`src/rtl/tabla_phase_sequencer.sv`:
```
// Run sequencer: one read and one compute per iteration, then a single write-back, with per-phase cycle counters.
// Optional feature macro: TABLA_SEQ_PERF_CNTR_EN. When defined, the counters are implemented; otherwise they read 0.
module tabla_phase_sequencer #(
  parameter int unsigned ITER_WIDTH      = 8,
  parameter int unsigned PERF_CNTR_WIDTH = 10
) (
  input  logic                       ACLK,
  input  logic                       ARESETN,
  input  logic                       start,
  input  logic                       abort,
  input  logic [ITER_WIDTH-1:0]      num_iter,
  output logic                       rd_req,
  input  logic                       rd_ready,
  input  logic                       rd_done,
  output logic                       wr_req,
  input  logic                       wr_ready,
  input  logic                       wr_done,
  output logic                       compute_start,
  input  logic                       eoc,
  output logic                       data_io_dir,
  output logic                       busy,
  output logic                       done,
  output logic                       aborted,
  output logic [ITER_WIDTH-1:0]      iter_idx,
  output logic [PERF_CNTR_WIDTH-1:0] total_cycles,
  output logic [PERF_CNTR_WIDTH-1:0] rd_cycles,
  output logic [PERF_CNTR_WIDTH-1:0] pr_cycles,
  output logic [PERF_CNTR_WIDTH-1:0] wr_cycles
);

  typedef enum logic [2:0] {
    S_IDLE, S_RD_REQ, S_RD_WAIT, S_COMPUTE, S_WR_REQ, S_WR_WAIT, S_DONE
  } state_e;

  state_e                state_q, state_d;
  logic [ITER_WIDTH-1:0] iter_idx_q, iter_idx_d;
  logic [ITER_WIDTH-1:0] iter_total_q, iter_total_d;
  logic                  cstart_q, cstart_d;
  logic                  aborted_q, aborted_d;
  logic                  clr_cnt;
  logic [ITER_WIDTH:0]   iter_next;

  always_ff @(posedge ACLK) begin
    if (!ARESETN) begin
      state_q      <= S_IDLE;
      iter_idx_q   <= '0;
      iter_total_q <= '0;
      cstart_q     <= 1'b0;
      aborted_q    <= 1'b0;
    end else begin
      state_q      <= state_d;
      iter_idx_q   <= iter_idx_d;
      iter_total_q <= iter_total_d;
      cstart_q     <= cstart_d;
      aborted_q    <= aborted_d;
    end
  end

  assign iter_next = {1'b0, iter_idx_q} + {{ITER_WIDTH{1'b0}}, 1'b1};

  always_comb begin
    state_d      = state_q;
    iter_idx_d   = iter_idx_q;
    iter_total_d = iter_total_q;
    cstart_d     = 1'b0;
    aborted_d    = 1'b0;
    clr_cnt      = 1'b0;
    unique case (state_q)
      S_IDLE: begin
        if (start && !abort) begin
          iter_total_d = (num_iter == '0) ? {{(ITER_WIDTH-1){1'b0}}, 1'b1} : num_iter;
          iter_idx_d   = '0;
          clr_cnt      = 1'b1;
          state_d      = S_RD_REQ;
        end
      end
      S_RD_REQ:  if (rd_ready) state_d = S_RD_WAIT;
      S_RD_WAIT: begin
        if (rd_done) begin
          state_d  = S_COMPUTE;
          cstart_d = 1'b1;
        end
      end
      S_COMPUTE: begin
        // cstart_q marks the first COMPUTE cycle, so an eoc left over from the previous compute is ignored.
        if (!cstart_q && eoc) begin
          if (iter_next < {1'b0, iter_total_q}) begin
            iter_idx_d = iter_next[ITER_WIDTH-1:0];
            state_d    = S_RD_REQ;
          end else begin
            state_d = S_WR_REQ;
          end
        end
      end
      S_WR_REQ:  if (wr_ready) state_d = S_WR_WAIT;
      S_WR_WAIT: if (wr_done) state_d = S_DONE;
      S_DONE:    state_d = S_IDLE;
      default:   state_d = S_IDLE;
    endcase
    if (abort && state_q != S_IDLE) begin
      state_d    = S_IDLE;
      iter_idx_d = iter_idx_q;
      cstart_d   = 1'b0;
      aborted_d  = 1'b1;
    end
  end

  assign rd_req        = (state_q == S_RD_REQ);
  assign wr_req        = (state_q == S_WR_REQ);
  assign data_io_dir   = (state_q == S_WR_REQ) || (state_q == S_WR_WAIT);
  assign busy          = (state_q != S_IDLE);
  assign done          = (state_q == S_DONE);
  assign compute_start = cstart_q;
  assign aborted       = aborted_q;
  assign iter_idx      = iter_idx_q;

`ifdef TABLA_SEQ_PERF_CNTR_EN
  logic [PERF_CNTR_WIDTH-1:0] total_q, rd_q, pr_q, wr_q;

  function automatic logic [PERF_CNTR_WIDTH-1:0] sat_inc(input logic [PERF_CNTR_WIDTH-1:0] v,
                                                         input logic en);
    if (en && v != '1) return v + {{(PERF_CNTR_WIDTH-1){1'b0}}, 1'b1};
    return v;
  endfunction

  always_ff @(posedge ACLK) begin
    if (!ARESETN || clr_cnt) begin
      total_q <= '0;
      rd_q    <= '0;
      pr_q    <= '0;
      wr_q    <= '0;
    end else begin
      total_q <= sat_inc(total_q, state_q != S_IDLE && state_q != S_DONE);
      rd_q    <= sat_inc(rd_q, state_q == S_RD_REQ || state_q == S_RD_WAIT);
      pr_q    <= sat_inc(pr_q, state_q == S_COMPUTE);
      wr_q    <= sat_inc(wr_q, state_q == S_WR_REQ || state_q == S_WR_WAIT);
    end
  end

  assign total_cycles = total_q;
  assign rd_cycles    = rd_q;
  assign pr_cycles    = pr_q;
  assign wr_cycles    = wr_q;
`else
  assign total_cycles = '0;
  assign rd_cycles    = '0;
  assign pr_cycles    = '0;
  assign wr_cycles    = '0;
`endif

endmodule

```
`config.mk`:
```
export PLATFORM = ihp-sg13g2
export DESIGN_NAME = tabla_phase_sequencer
export DESIGN_NICKNAME = d
export VERILOG_FILES = /design/src/rtl/tabla_phase_sequencer.sv
export SDC_FILE = /design/constraint.sdc
export NUM_CORES = 1
export LEC_CHECK = 0
export ABC_AREA = 1
export BUFFER_PORTS_ARGS = -buffer_cell sg13g2_buf_2
export CAP_MARGIN = 10
export CORE_MARGIN = 20
export CORE_UTILIZATION = 35
export CTS_BUF_LIST = sg13g2_buf_4 sg13g2_buf_8
export DETAILED_ROUTE_END_ITERATION = 7
export HOLD_SLACK_MARGIN = 0.1
export MAX_ROUTING_LAYER = Metal4
export SYNTH_ARGS = -nofsm -noshare
export SYNTH_HDL_FRONTEND = slang
export SYNTH_SLANG_ARGS = --single-unit
```
`constraint.sdc`:
```
create_clock -name ACLK -period 3 [get_ports ACLK]
set_input_delay 0.3 -clock ACLK [delete_from_list [all_inputs] [get_ports ACLK]]
set_output_delay 0.3 -clock ACLK [all_outputs]
set_load 0.05 [all_outputs]
```
# == Word level (Yosys, flattened, before mapping) ==
# Index checks and enable logic that the tools add are counted.
# word_totals
word_cells,53
out_inout_bits,55
ff_bits,21
inputBits,17
# classes
n_lt_le_gt_ge,1
bitwise_logic,3
eq_ne,13
n_addsub,1
muxes,15
n_reduce_logical,15
# ops
op,n
$mux 8,4
$mux 3,7
$pmux 3 s6,1
$pmux 8 s2,1
$ne 2x2->1 const B,5
$add 8x1->9 const B,1
$eq 3x3->1 const B,3
$lt 9x8->1,1
$logic_not 8->1,1
$eq 3x2->1 const B,2
$reduce_and 6->1,1
$reduce_and 5->1,1
$ne 2x1->1 const B,2
$eq 3x1->1 const B,1
$logic_and 1x1->1,3
$logic_not 3->1,1
$not 1->1,3
$reduce_bool 3->1,1
$reduce_or 3->1,1
$logic_not 1->1,2
$mux 1,2
$reduce_and 2->1,1
$reduce_bool 2->1,1
$reduce_or 2->1,1
$logic_or 1x1->1,1

# == Logic depth before layout (Yosys ltp) ==
# Gate-level depths: netlist (run 1).
# logic_depth
ltp_word,5
ltp_mapped,16
mapped_depth_nobuf,16

# == Worst setup path before layout (run 1) ==
# Ideal clock, no wire load.
# synth_timing
kind,register -> register
start,"reg iter_idx_q[1], in the netlist iter_idx[1]"
end,"reg iter_idx_q[1], in the netlist iter_idx[1]"
path_buffers,0
t_arrival_ns,1.491
setup_slack_ns,1.382
path_stages_with_launch,12
synth_period_minus_slack_ns,1.618
t_required_ns,2.873
setup_time_ns,0.127
cell_sequence,dfrbpq_1 nand3_1 nor2_2 nand4_1 xnor2_1 a21oi_2 nand2_2 nand2_2 nand2_2 nand2_2 nand2_1 a21oi_1
# synth_via
elab_chain_cells,4
word_cells_on_any_way,7
cone_classes,add/sub (1); order compare (1); eq/ne (1); mux (3); reduce/logical (1)
# synth_lines
element,line_no,source
from (decl),36,"logic [ITER_WIDTH-1:0] iter_idx_q, iter_idx_d;"
from (signal assigned),52,iter_idx_q <= iter_idx_d;
$add 8x1->9 (*),59,"assign iter_next = {1'b0, iter_idx_q} + {{ITER_WIDTH{1'b0}}, 1'b1};"
$lt 9x8->1 or $mux 8 (tied branches),87,"if (iter_next < {1'b0, iter_total_q}) begin"
$ne 2x2->1 (no source line) or $mux 8 (tied branches),n/a,
$reduce_and 5->1 (no source line) or $pmux 8 s2 (tied branches),n/a,
# Mark *: on every way between the ends. The rest lies on a longest branch, timed or not. The select of a mux whose other input is x is not followed.
# A chain may end at the register's enable or synchronous reset.

# == Final worst setup path (run 1) ==
# Same ends and word-level chain as after synthesis.

==> results.py, run 1 <==
metrics = {
    "placed_design": {
        "gp_congestion": 0.710,
        "port_buffers": 31,
        "dp_hpwl_um": 4760,
        "placed_cells": 276,
    },
    "sta": {
        "slew_viol_final": 0,
        "post-route-min-period_ps": 1650,
        "setup_viol": 0,
        "whs_ps": 273,
        "fin_worst_skew_ps": 0.460,
        "tns_ps": 0,
        "worst_pin_slew_ps": 391,
        "fmax_mhz": 604,
        "drv_fanout": 0,
        "grt_setup_unrepaired": "false",
        "timing.final.crit_share_pct": 55.1,
        "relSlewSlack_pct": 84.4,
        "hold_viol_final": 0,
    },
    "floorplan": {
        "die_w_um": 127,
        "die_area_um2": 16200,
        "core_area_um2": 7220,
        "rows": 22,
        "top_level_ports": 72,
        "tapCellCount": 0,
        "die_y_um": 127,
        "initial_core_util_pct": 36.9,
    },
    "drt": {
        "avgRoutedWirePerCell_um": 19.3,
        "routed-via-count": 1322,
        "drc": 0,
        "route.final.wire_length_um": 5490,
        "viasPerCell": 4.65,
        "postRouteAntennaNets": 0,
        "firstDrtPassIters": 4,
        "first_iter_violations": 35,
    },
    "worst_hold_path": {
        "min_path_type": "primary input to register",
        "min_path_cells": 2,
        "hold-path-endpoint": "compute_start",
        "hold_start": "rd_done",
    },
    "clocking": {
        "cts_tree": "built",
        "clock_path_buffers": 2,
        "clkTransAtPathRegs_ps": 40,
        "cts_resized": 0,
        "clock_latency_ps": 190,
        "clock-sinks": 21,
        "cts_setup_buffers": 0,
        "cts_root_buf": "buf_4",
        "h-tree-depth": 2,
        "numCtsBuffers": 5,
        "hold_buffers": 0,
    },
    "setup_path": {
        "rr_endpoint": "iter_idx[1]",
        "crit_family": "simple AND/OR/NAND/NOR gates",
        "path_max_fanout": 8,
        "slowest_stage": "dfrbpq_1",
        "worst-path-buf-inv": 0,
        "worstSetupPathType": "register to register",
        "cpPeakStageDelay_ps": 240,
        "r2r_cells": 11,
        "endpoint_kind": "register",
        "crit_required_ps": 3060,
        "cp_common_cell": "nand2_2",
        "cp.arrival_ps": 1710,
        "r2r_start": "iter_idx[1]",
        "ff2ff_setup_slack_ps": 1350,
        "cp_cell_sequence": "nand3_1 > nor2_2 > nand4_1 > xnor2_1 > a21oi_2 > nand2_2 > nand2_2 > nand2_2 > nand2_2 > nand2_1 > a21oi_1",
        "cp-start-kind": "register",
    },
    "power": {
        "p_seq_share_pct": 51.0,
        "clkPwrFrac_pct": 15.0,
        "p_int_uw": 561,
        "vdd_drop_max_uv": 1850,
        "leakage_uw": 0.251,
        "power_density_nw_per_um2": 270,
        "total_power_uw": 860,
        "p_sw_uw": 299,
        "pwr-share-comb_pct": 34.0,
        "switching_share_pct": 34.7,
    },
    "logic_synthesis": {
        "synth_seq_cells": 21,
        "syn_area_per_cell_um2": 11.9,
        "netlist_area_um2": 2670,
        "yosys_warnings": 1,
        "syn-instance-count": 224,
        "synth_cell_types": 23,
        "yosysSeqAreaShare_pct": 38.6,
    },
    "finish": {
        "diodes": 0,
        "final_layout_size_suffix_gt1_share_pct": 15.8,
        "syn_to_final_growth_pct": 19.6,
        "register_area_um2": 1030,
        "fillers": 503,
        "layout.nets": 300,
        "multi_input_area_um2": 1180,
        "finalNonFillerCells": 284,
        "fin_util_pct": 44.1,
    },
    "outcome": {
        "outcome": "complete, no violations",
    },
    "global_route": {
        "grt_first_pass_wirelength_um": 8490,
        "grt_usage_pct": 6.81,
        "grt_overflow": 0,
        "grt_max_degree": 9,
        "grt_pass1_vias": 1371,
        "antenna_found_initial": 0,
    },
    "flow_run": {
        "cap_violations": 0,
    },
}
[metrics by stage]
stage	setup WS, ps	cell area, um2
after global routing	1140	3190
after CTS	1340	3190
after detailed placement	1350	3100
final	1350	3190
after floorplan	1380	3100
after global placement	1400	3100
[final cells by class]
type                            instances  area share, %
Timing Repair Buffer                   36           9.95
Sequential cell                        21           32.3
Clock buffer                            5           2.28
Tie cell                               61           13.9
Inverter                               24           4.10
Clock inverter                          3          0.512
Multi-Input combinational cell        134           37.0
[layer usage]
layer | vias up | wire (um) | GRT usage [%] | share of wire (%)
Metal1 | 757 | - | - | -
Metal2 | 550 | 2730 | 11.2 | 50
Metal5 | - | 0 | - | 0
Metal3 | 15 | 2690 | 8.60 | 49
Metal4 | 0 | 68 | 0 | 1.2
[kinds of logic (layout without fill, tap and decap cells)]
kind of cell,Yosys count,in the layout,synth area share [%]
other cells,2,61,0.544
xor+xnor,2,2,1.09
flops,21,21,38.6
compound gates,39,39,13.7
simple gates,93,93,29.5
buf+inv,67,68,16.6
[power groups by stage]
stage	Clock, uW	Sequential [uW]	Combinational (uW)
after floorplan	0	445	234
after global placement	0	444	287
after detailed placement	0	444	290
after CTS	135	439	291
after global routing	146	441	324
final	129	439	292
[Yosys cell counts (all sizes together)]
master | instances | area, um2
dfrbpq | 21 | 1030
nand2b | 5 | 45.4
nor4 | 2 | 21.8
a21oi | 25 | 238
and3 | 1 | 12.7
nand2 | 35 | 269
nand4 | 2 | 21.8
o21ai | 13 | 118
or4 | 1 | 14.5
tielo | 1 | 7.26
nand3 | 15 | 136
nor3 | 6 | 61.7
xnor2 | 2 | 29.0
tiehi | 1 | 7.26
buf | 43 | 312
inv | 24 | 131
a22oi | 1 | 10.8
nor2 | 22 | 167
nor2b | 4 | 36.3
[worst max path at each step]
| stage | from | endpoint | depth (start not counted) | slack [ps] |
|---|---|---|---|---|
| global placement | iter_idx[1] | iter_idx[1] | 11 | 1400 |
| detailed placement | iter_idx[1] | iter_idx[1] | 11 | 1350 |
| global route | iter_idx[1] | iter_idx[1] | 11 | 1140 |
| CTS | iter_idx[1] | iter_idx[1] | 11 | 1340 |
| floorplan | iter_idx[1] | iter_idx[1] | 11 | 1380 |
| finish | iter_idx[1] | iter_idx[1] | 11 | 1350 |
[flip-flops by register name, summed over array words and instances (netlist names)]
signal         cells
iter_total_q       8
compute_start      1
iter_idx           8
state_q            3
aborted            1
[layout by cell type (no fill, tap or decap), drive strengths merged, types with 5 or more instances in the layout]
master,instances
dfrbpq,21
nand2b,5
nor3,6
buf,41
nand3,15
inv,27
a21oi,25
o21ai,13
nor2,22
nand2,35
tielo,40
tiehi,21
Power figures use the tool's default switching activity.
==> run 2, diff against run 1 <==
--- a/config.mk
+++ b/config.mk
@@ -5,7 +5,7 @@
 export SDC_FILE = /design/constraint.sdc
 export NUM_CORES = 1
 export LEC_CHECK = 0
-export ABC_AREA = 1
+export ABC_AREA = 0
 export BUFFER_PORTS_ARGS = -buffer_cell sg13g2_buf_2
 export CAP_MARGIN = 10
 export CORE_MARGIN = 20
==> constraint.sdc (replaced) <==
create_clock -name ACLK -period 1.6 [get_ports ACLK]
set_input_delay 0.16 -clock ACLK [delete_from_list [all_inputs] [get_ports ACLK]]
set_output_delay 0.16 -clock ACLK [all_outputs]
set_load 0.05 [all_outputs]
==> run 2 against run 1 <==
Net effect:
- hold slack lost 140 ps
- global-route usage increased by 0.13 points
- cell count increased by 11%
- combinational power up 98%
- sequential cell count is the same
- sequential share of layout area down 4.6 points
- total power grew 91%
- clock power up 94%
- sequential power up 85%
- critical path type unchanged
- critical endpoint is now state_q[2]
- largest cell class unchanged
- largest power group unchanged
==> results.py, run 2 <==
metrics = {
    "global_route": {
        "grt_usage_pct": 6.93,
        "grt_first_pass_wirelength_um": 10400,
        "grt_max_degree": 9,
        "grt_pass1_vias": 1651,
        "grt_overflow": 0,
        "antenna_found_initial": 0,
    },
    "worst_hold_path": {
        "min_path_type": "primary input to register",
    },
    "power": {
        "switching_share_pct": 32.6,
        "p_sw_uw": 534,
        "clkPwrFrac_pct": 15.2,
        "vdd_drop_max_uv": 3120,
        "p_int_uw": 1110,
        "p_seq_share_pct": 49.5,
        "pwr-share-comb_pct": 35.3,
        "leakage_uw": 0.321,
        "power_density_nw_per_um2": 438,
    },
    "sta": {
        "hold_viol_final": 0,
        "worst_pin_slew_ps": 239,
        "fin_worst_skew_ps": 6.47,
        "post-route-min-period_ps": 1520,
        "whs_ps": 129,
        "fmax_mhz": 659,
        "relSlewSlack_pct": 90.5,
        "drv_fanout": 0,
        "setup_viol": 0,
        "worst_slack_ps": 82.1,
        "slew_viol_final": 0,
        "timing.final.crit_share_pct": 94.9,
        "tns_ps": 0,
    },
    "logic_synthesis": {
        "synth_area_leader_cell": "dfrbpq_1",
        "synth_common_cells": "42 x buf_1, 21 x dfrbpq_1, 17 x nor2_1",
        "yosysSeqAreaShare_pct": 31.3,
        "netlist_area_um2": 3290,
        "yosysMostFrequentCell": "buf_1",
        "synth_cell_types": 38,
        "yosys_warnings": 1,
        "synth_seq_cells": 21,
        "synth.top_cell.area_share_pct": 31.3,
        "synth_ff_type": "dfrbpq_1",
        "syn-instance-count": 247,
        "syn_area_per_cell_um2": 13.3,
        "synthTopCellsByArea": "dfrbpq_1 31%, buf_1 9.3%, mux2_1 6.1%",
    },
    "clocking": {
        "clock_latency_ps": 200,
        "clock-sinks": 21,
        "cts_tree": "built",
        "clock_path_buffers": 2,
        "cts_root_buf": "buf_4",
        "clkTransAtPathRegs_ps": 50,
        "h-tree-depth": 2,
        "numCtsBuffers": 5,
        "hold_buffers": 0,
    },
    "placed_design": {
        "dp_hpwl_um": 5690,
        "gp_congestion": 0.666,
        "placed_cells": 305,
        "post-place-ws_ps": 96.8,
        "port_buffers": 31,
    },
    "finish": {
        "layout.nets": 330,
        "diodes": 0,
        "finalNonFillerCells": 314,
        "syn_to_final_growth_pct": 14.2,
        "final_layout_size_suffix_gt1_share_pct": 17.2,
        "final_cell_mix": "40 x tielo, 35 x buf_2, 21 x tiehi",
        "layout_commonest_cell": "tielo",
    },
    "floorplan": {
        "die_area_um2": 18700,
        "tapCellCount": 0,
        "initial_core_util_pct": 37.5,
        "top_level_ports": 72,
        "core_area_um2": 8750,
        "die_w_um": 137,
        "rows": 24,
        "die_y_um": 137,
    },
    "drt": {
        "wl_metal2_um": 3460,
        "postRouteAntennaNets": 0,
        "drc": 0,
        "first_iter_violations": 75,
        "route.final.wire_length_um": 6790,
        "wl_metal3_um": 3230,
        "dr_wl_metal4_um": 97,
        "avgRoutedWirePerCell_um": 21.6,
        "routed-via-count": 1553,
        "viasPerCell": 4.95,
        "firstDrtPassIters": 4,
    },
    "setup_path": {
        "worstSetupPathType": "register to register",
        "endpoint_kind": "register",
        "crit_required_ps": 1660,
        "path_max_fanout": 8,
        "cp.arrival_ps": 1580,
        "cp-start-kind": "register",
    },
    "flow_run": {
        "cap_violations": 0,
    },
    "outcome": {
        "outcome": "complete, no violations",
    },
}
-- run 2: changes by cell type in the layout (fill, tap and decap cells not counted), sizes merged, moves of 10 or more --
| cell | delta |
|---|---|
| nand2 | -20 |
| and2 | +10 |
| inv | -13 |
| buf | +19 |
| a21oi | -12 |
| mux2 | +12 |
| nand3 | -11 |
-- run 2: cell type report --
type | count | area, um2
Multi-Input combinational cell | 158 | 1660
Fill cell | 580 | 5000
Tie cell | 61 | 443
Sequential cell | 21 | 1040
Clock inverter | 3 | 16.3
Clock buffer | 5 | 72.6
Timing Repair Buffer | 55 | 463
Inverter | 11 | 59.9
-- run 2: power groups by stage --
stage | Sequential [uW] | Clock [uW] | Combinational (uW)
2_1_floorplan | 819 | 0 | 499
3_3_place_gp | 822 | 0 | 570
3_5_place_dp | 823 | 0 | 570
4_1_cts | 813 | 262 | 571
5_1_grt | 819 | 283 | 630
6_report | 813 | 250 | 579
-- run 2: what timing repair did --
| action | 4_1_cts | 5_1_grt |
|---|---|---|
| resized for setup | 0 | 3 |
| setup buffers | 0 | 1 |
| endpoints found under the setup margin | 0 | 8 |
-- run 2: cell families (layout without fill, tap and decap cells) --
family	Yosys count	after routing	share of synthesized area [%]
AO/OA/AOI/OAI	42	42	13.2
XOR/XNOR	2	2	0.884
buffers and inverters	66	74	18.0
flip-flops	21	21	31.3
multiplexers	12	12	6.68
other	2	61	0.442
AND/OR/NAND/NOR	102	102	29.5
-- run 2: stage by stage --
| stage | power (uW) | cell area (um2) | utilization (%) |
|---|---|---|---|
| floorplan | 1320 | 3720 | - |
| global route | 1730 | 3750 | 42.9 |
| finish | 1640 | 3750 | 42.9 |
| detailed placement | 1390 | 3640 | 41.6 |
| global placement | 1390 | 3640 | 41.6 |
| CTS | 1650 | 3730 | 42.6 |
-- run 2: metal layers --
layer | global-route usage (%) | share of wire (%) | vias to the layer above
Metal1 | - | - | 886
Metal2 | 11.6 | 51 | 645
Metal3 | 8.62 | 48 | 22
Metal4 | 0 | 1.4 | 0
Metal5 | - | 0 | -
-- run 2: final timing paths --
kind | start | to | slack, ps | depth (start not counted)
worst max-delay path | iter_idx[0] | state_q[2] | 80 | 9
worst min register to register | iter_total_q[0] | iter_total_q[0] | 330 | 2
worst max register to register | iter_idx[0] | state_q[2] | 80 | 9
worst min-delay path | rd_done | compute_start | 130 | 3
-- run 2: critical path, cell delays in order, from the launching register on --
cell,delay [ps]
dfrbpq_2,230
and4_1,200
buf_1,130
a21oi_1,80
or3_2,180
nor3_2,110
a22oi_1,90
buf_2,140
nand3b_1,120
a21oi_1,100
==> run 3, diff against run 2 <==
==> constraint.sdc (replaced) <==
create_clock -name ACLK -period 1.9 [get_ports ACLK]
set_input_delay 0.19 -clock ACLK [delete_from_list [all_inputs] [get_ports ACLK]]
set_output_delay 0.19 -clock ACLK [all_outputs]
set_load 0.05 [all_outputs]
==> run 3 against run 2 <==
Net effect:
- non-clock buffer count shrank 7
- maximum frequency is 11% lower
- final area decreased by 2.0%
- sequential share of layout area up 0.36 points
- first-iteration DRC count shrank 1.3%
- core utilization decreased by 0.85 points
- total power decreased by 17%
- largest power group unchanged
- global-route usage shrank 0.081 points
- routed wire length increased by 0.49%
- combinational power fell by 17%
- critical path type unchanged
==> results.py, run 3 (synthesis results as in run 2) <==
metrics = {
    "sta": {
        "tns_ps": 0,
        "worst_pin_slew_ps": 255,
        "drv_fanout": 0,
        "slew_viol_final": 0,
        "timing.final.crit_share_pct": 89.5,
        "whs_ps": 158,
        "post-route-min-period_ps": 1700,
        "relSlewSlack_pct": 89.8,
        "fin_worst_skew_ps": 6.91,
        "setup_viol": 0,
        "hold_viol_final": 0,
        "fmax_mhz": 588,
        "grt_setup_unrepaired": "false",
    },
    "global_route": {
        "grt_usage_pct": 6.85,
        "grt_overflow": 0,
        "grt_first_pass_wirelength_um": 10400,
        "grt_max_degree": 9,
        "antenna_found_initial": 0,
        "grt_pass1_vias": 1562,
    },
    "finish": {
        "final_cell_mix": "40 x tielo, 32 x buf_2, 21 x dfrbpq_1, 21 x tiehi, 17 x nor2_1",
        "syn_to_final_growth_pct": 11.9,
        "layout_commonest_cell": "tielo",
        "final_layout_size_suffix_gt1_share_pct": 15.0,
        "fin_util_pct": 42.0,
        "layout.nets": 323,
        "diodes": 0,
    },
    "setup_path": {
        "endpoint_kind": "register",
        "worstSetupPathType": "register to register",
        "cp.arrival_ps": 1760,
        "crit_required_ps": 1960,
        "ff2ff_setup_slack_ps": 200,
        "path_max_fanout": 8,
        "cp-start-kind": "register",
    },
    "drt": {
        "avgRoutedWirePerCell_um": 22.2,
        "first_iter_violations": 74,
        "routed-via-count": 1571,
        "postRouteAntennaNets": 0,
        "firstDrtPassIters": 4,
        "viasPerCell": 5.12,
        "route.final.wire_length_um": 6820,
        "drc": 0,
    },
    "clocking": {
        "hold_buffers": 0,
        "h-tree-depth": 2,
        "cts_root_buf": "buf_4",
        "clock_latency_ps": 190,
        "clock-sinks": 21,
        "cts_resized": 0,
        "clkTransAtPathRegs_ps": 50,
        "clock_path_buffers": 2,
        "numCtsBuffers": 5,
        "cts_tree": "built",
        "cts_setup_buffers": 0,
    },
    "floorplan": {
        "die_y_um": 137,
        "tapCellCount": 0,
        "top_level_ports": 72,
        "die_w_um": 137,
        "initial_core_util_pct": 37.5,
        "die_area_um2": 18700,
        "rows": 24,
        "core_area_um2": 8750,
    },
    "outcome": {
        "outcome": "complete, no violations",
    },
    "placed_design": {
        "gp_congestion": 0.651,
        "port_buffers": 31,
        "dp_hpwl_um": 5870,
    },
    "power": {
        "leakage_uw": 0.324,
        "vdd_drop_max_uv": 4430,
        "power_density_nw_per_um2": 371,
        "total_power_uw": 1360,
    },
    "worst_hold_path": {
        "min_path_type": "primary input to register",
    },
    "flow_run": {
        "cap_violations": 0,
    },
}
run 3: changes by cell type in the layout (fill, tap and decap cells not counted):
cell,change
dfrbpq_2,-4
buf_2,-3
nor4_1,+1
buf_1,-4
nor4_2,-1
dfrbpq_1,+4
run 3: worst max-delay path: stages, from the launching register on:
cell and delay (ps):
dfrbpq_1 240, buf_1 150, and3_1 200, mux2_1 190, nor4_2 90, o21ai_1 120, a22oi_1 180, buf_1 200
a21o_1 140, nand3_1 70
run 3: report_power, final:
part,internal (uW),switching (uW)
Clock,102,99.4
Sequential,657,27.9
Combinational,165,313
Total,924,440
run 3: per-stage QoR:
step	setup WS (ps)	instances	instance area [um2]
2_1_floorplan	213	306	3710
3_3_place_gp	243	299	3590
3_5_place_dp	207	299	3590
4_1_cts	191	307	3680
5_1_grt	8.02	307	3680
6_report	199	307	3680
run 3: cell type report:
cell class	instances	area, um2
fill	574	5070
multi-input combinational	158	1650
sequential	21	1030
tie	61	443
timing repair buffer	48	406
clock buffer	5	72.6
inverter	11	59.9
clock inverter	3	16.3
run 3: final timing paths:
check,endpoint,depth (start not counted),start
min reg2reg,iter_total_q[0],2,iter_total_q[0]
max,iter_idx[5],9,iter_idx[2]
min,compute_start,3,rd_done
max reg2reg,iter_idx[5],9,iter_idx[2]
run 3: per-layer routing:
metal	part of all wire [%]	GRT usage (%)	wire length, um
Metal5	0	-	0
Metal4	0.84	0	57
Metal3	46	8.43	3130
Metal2	53	11.6	3630
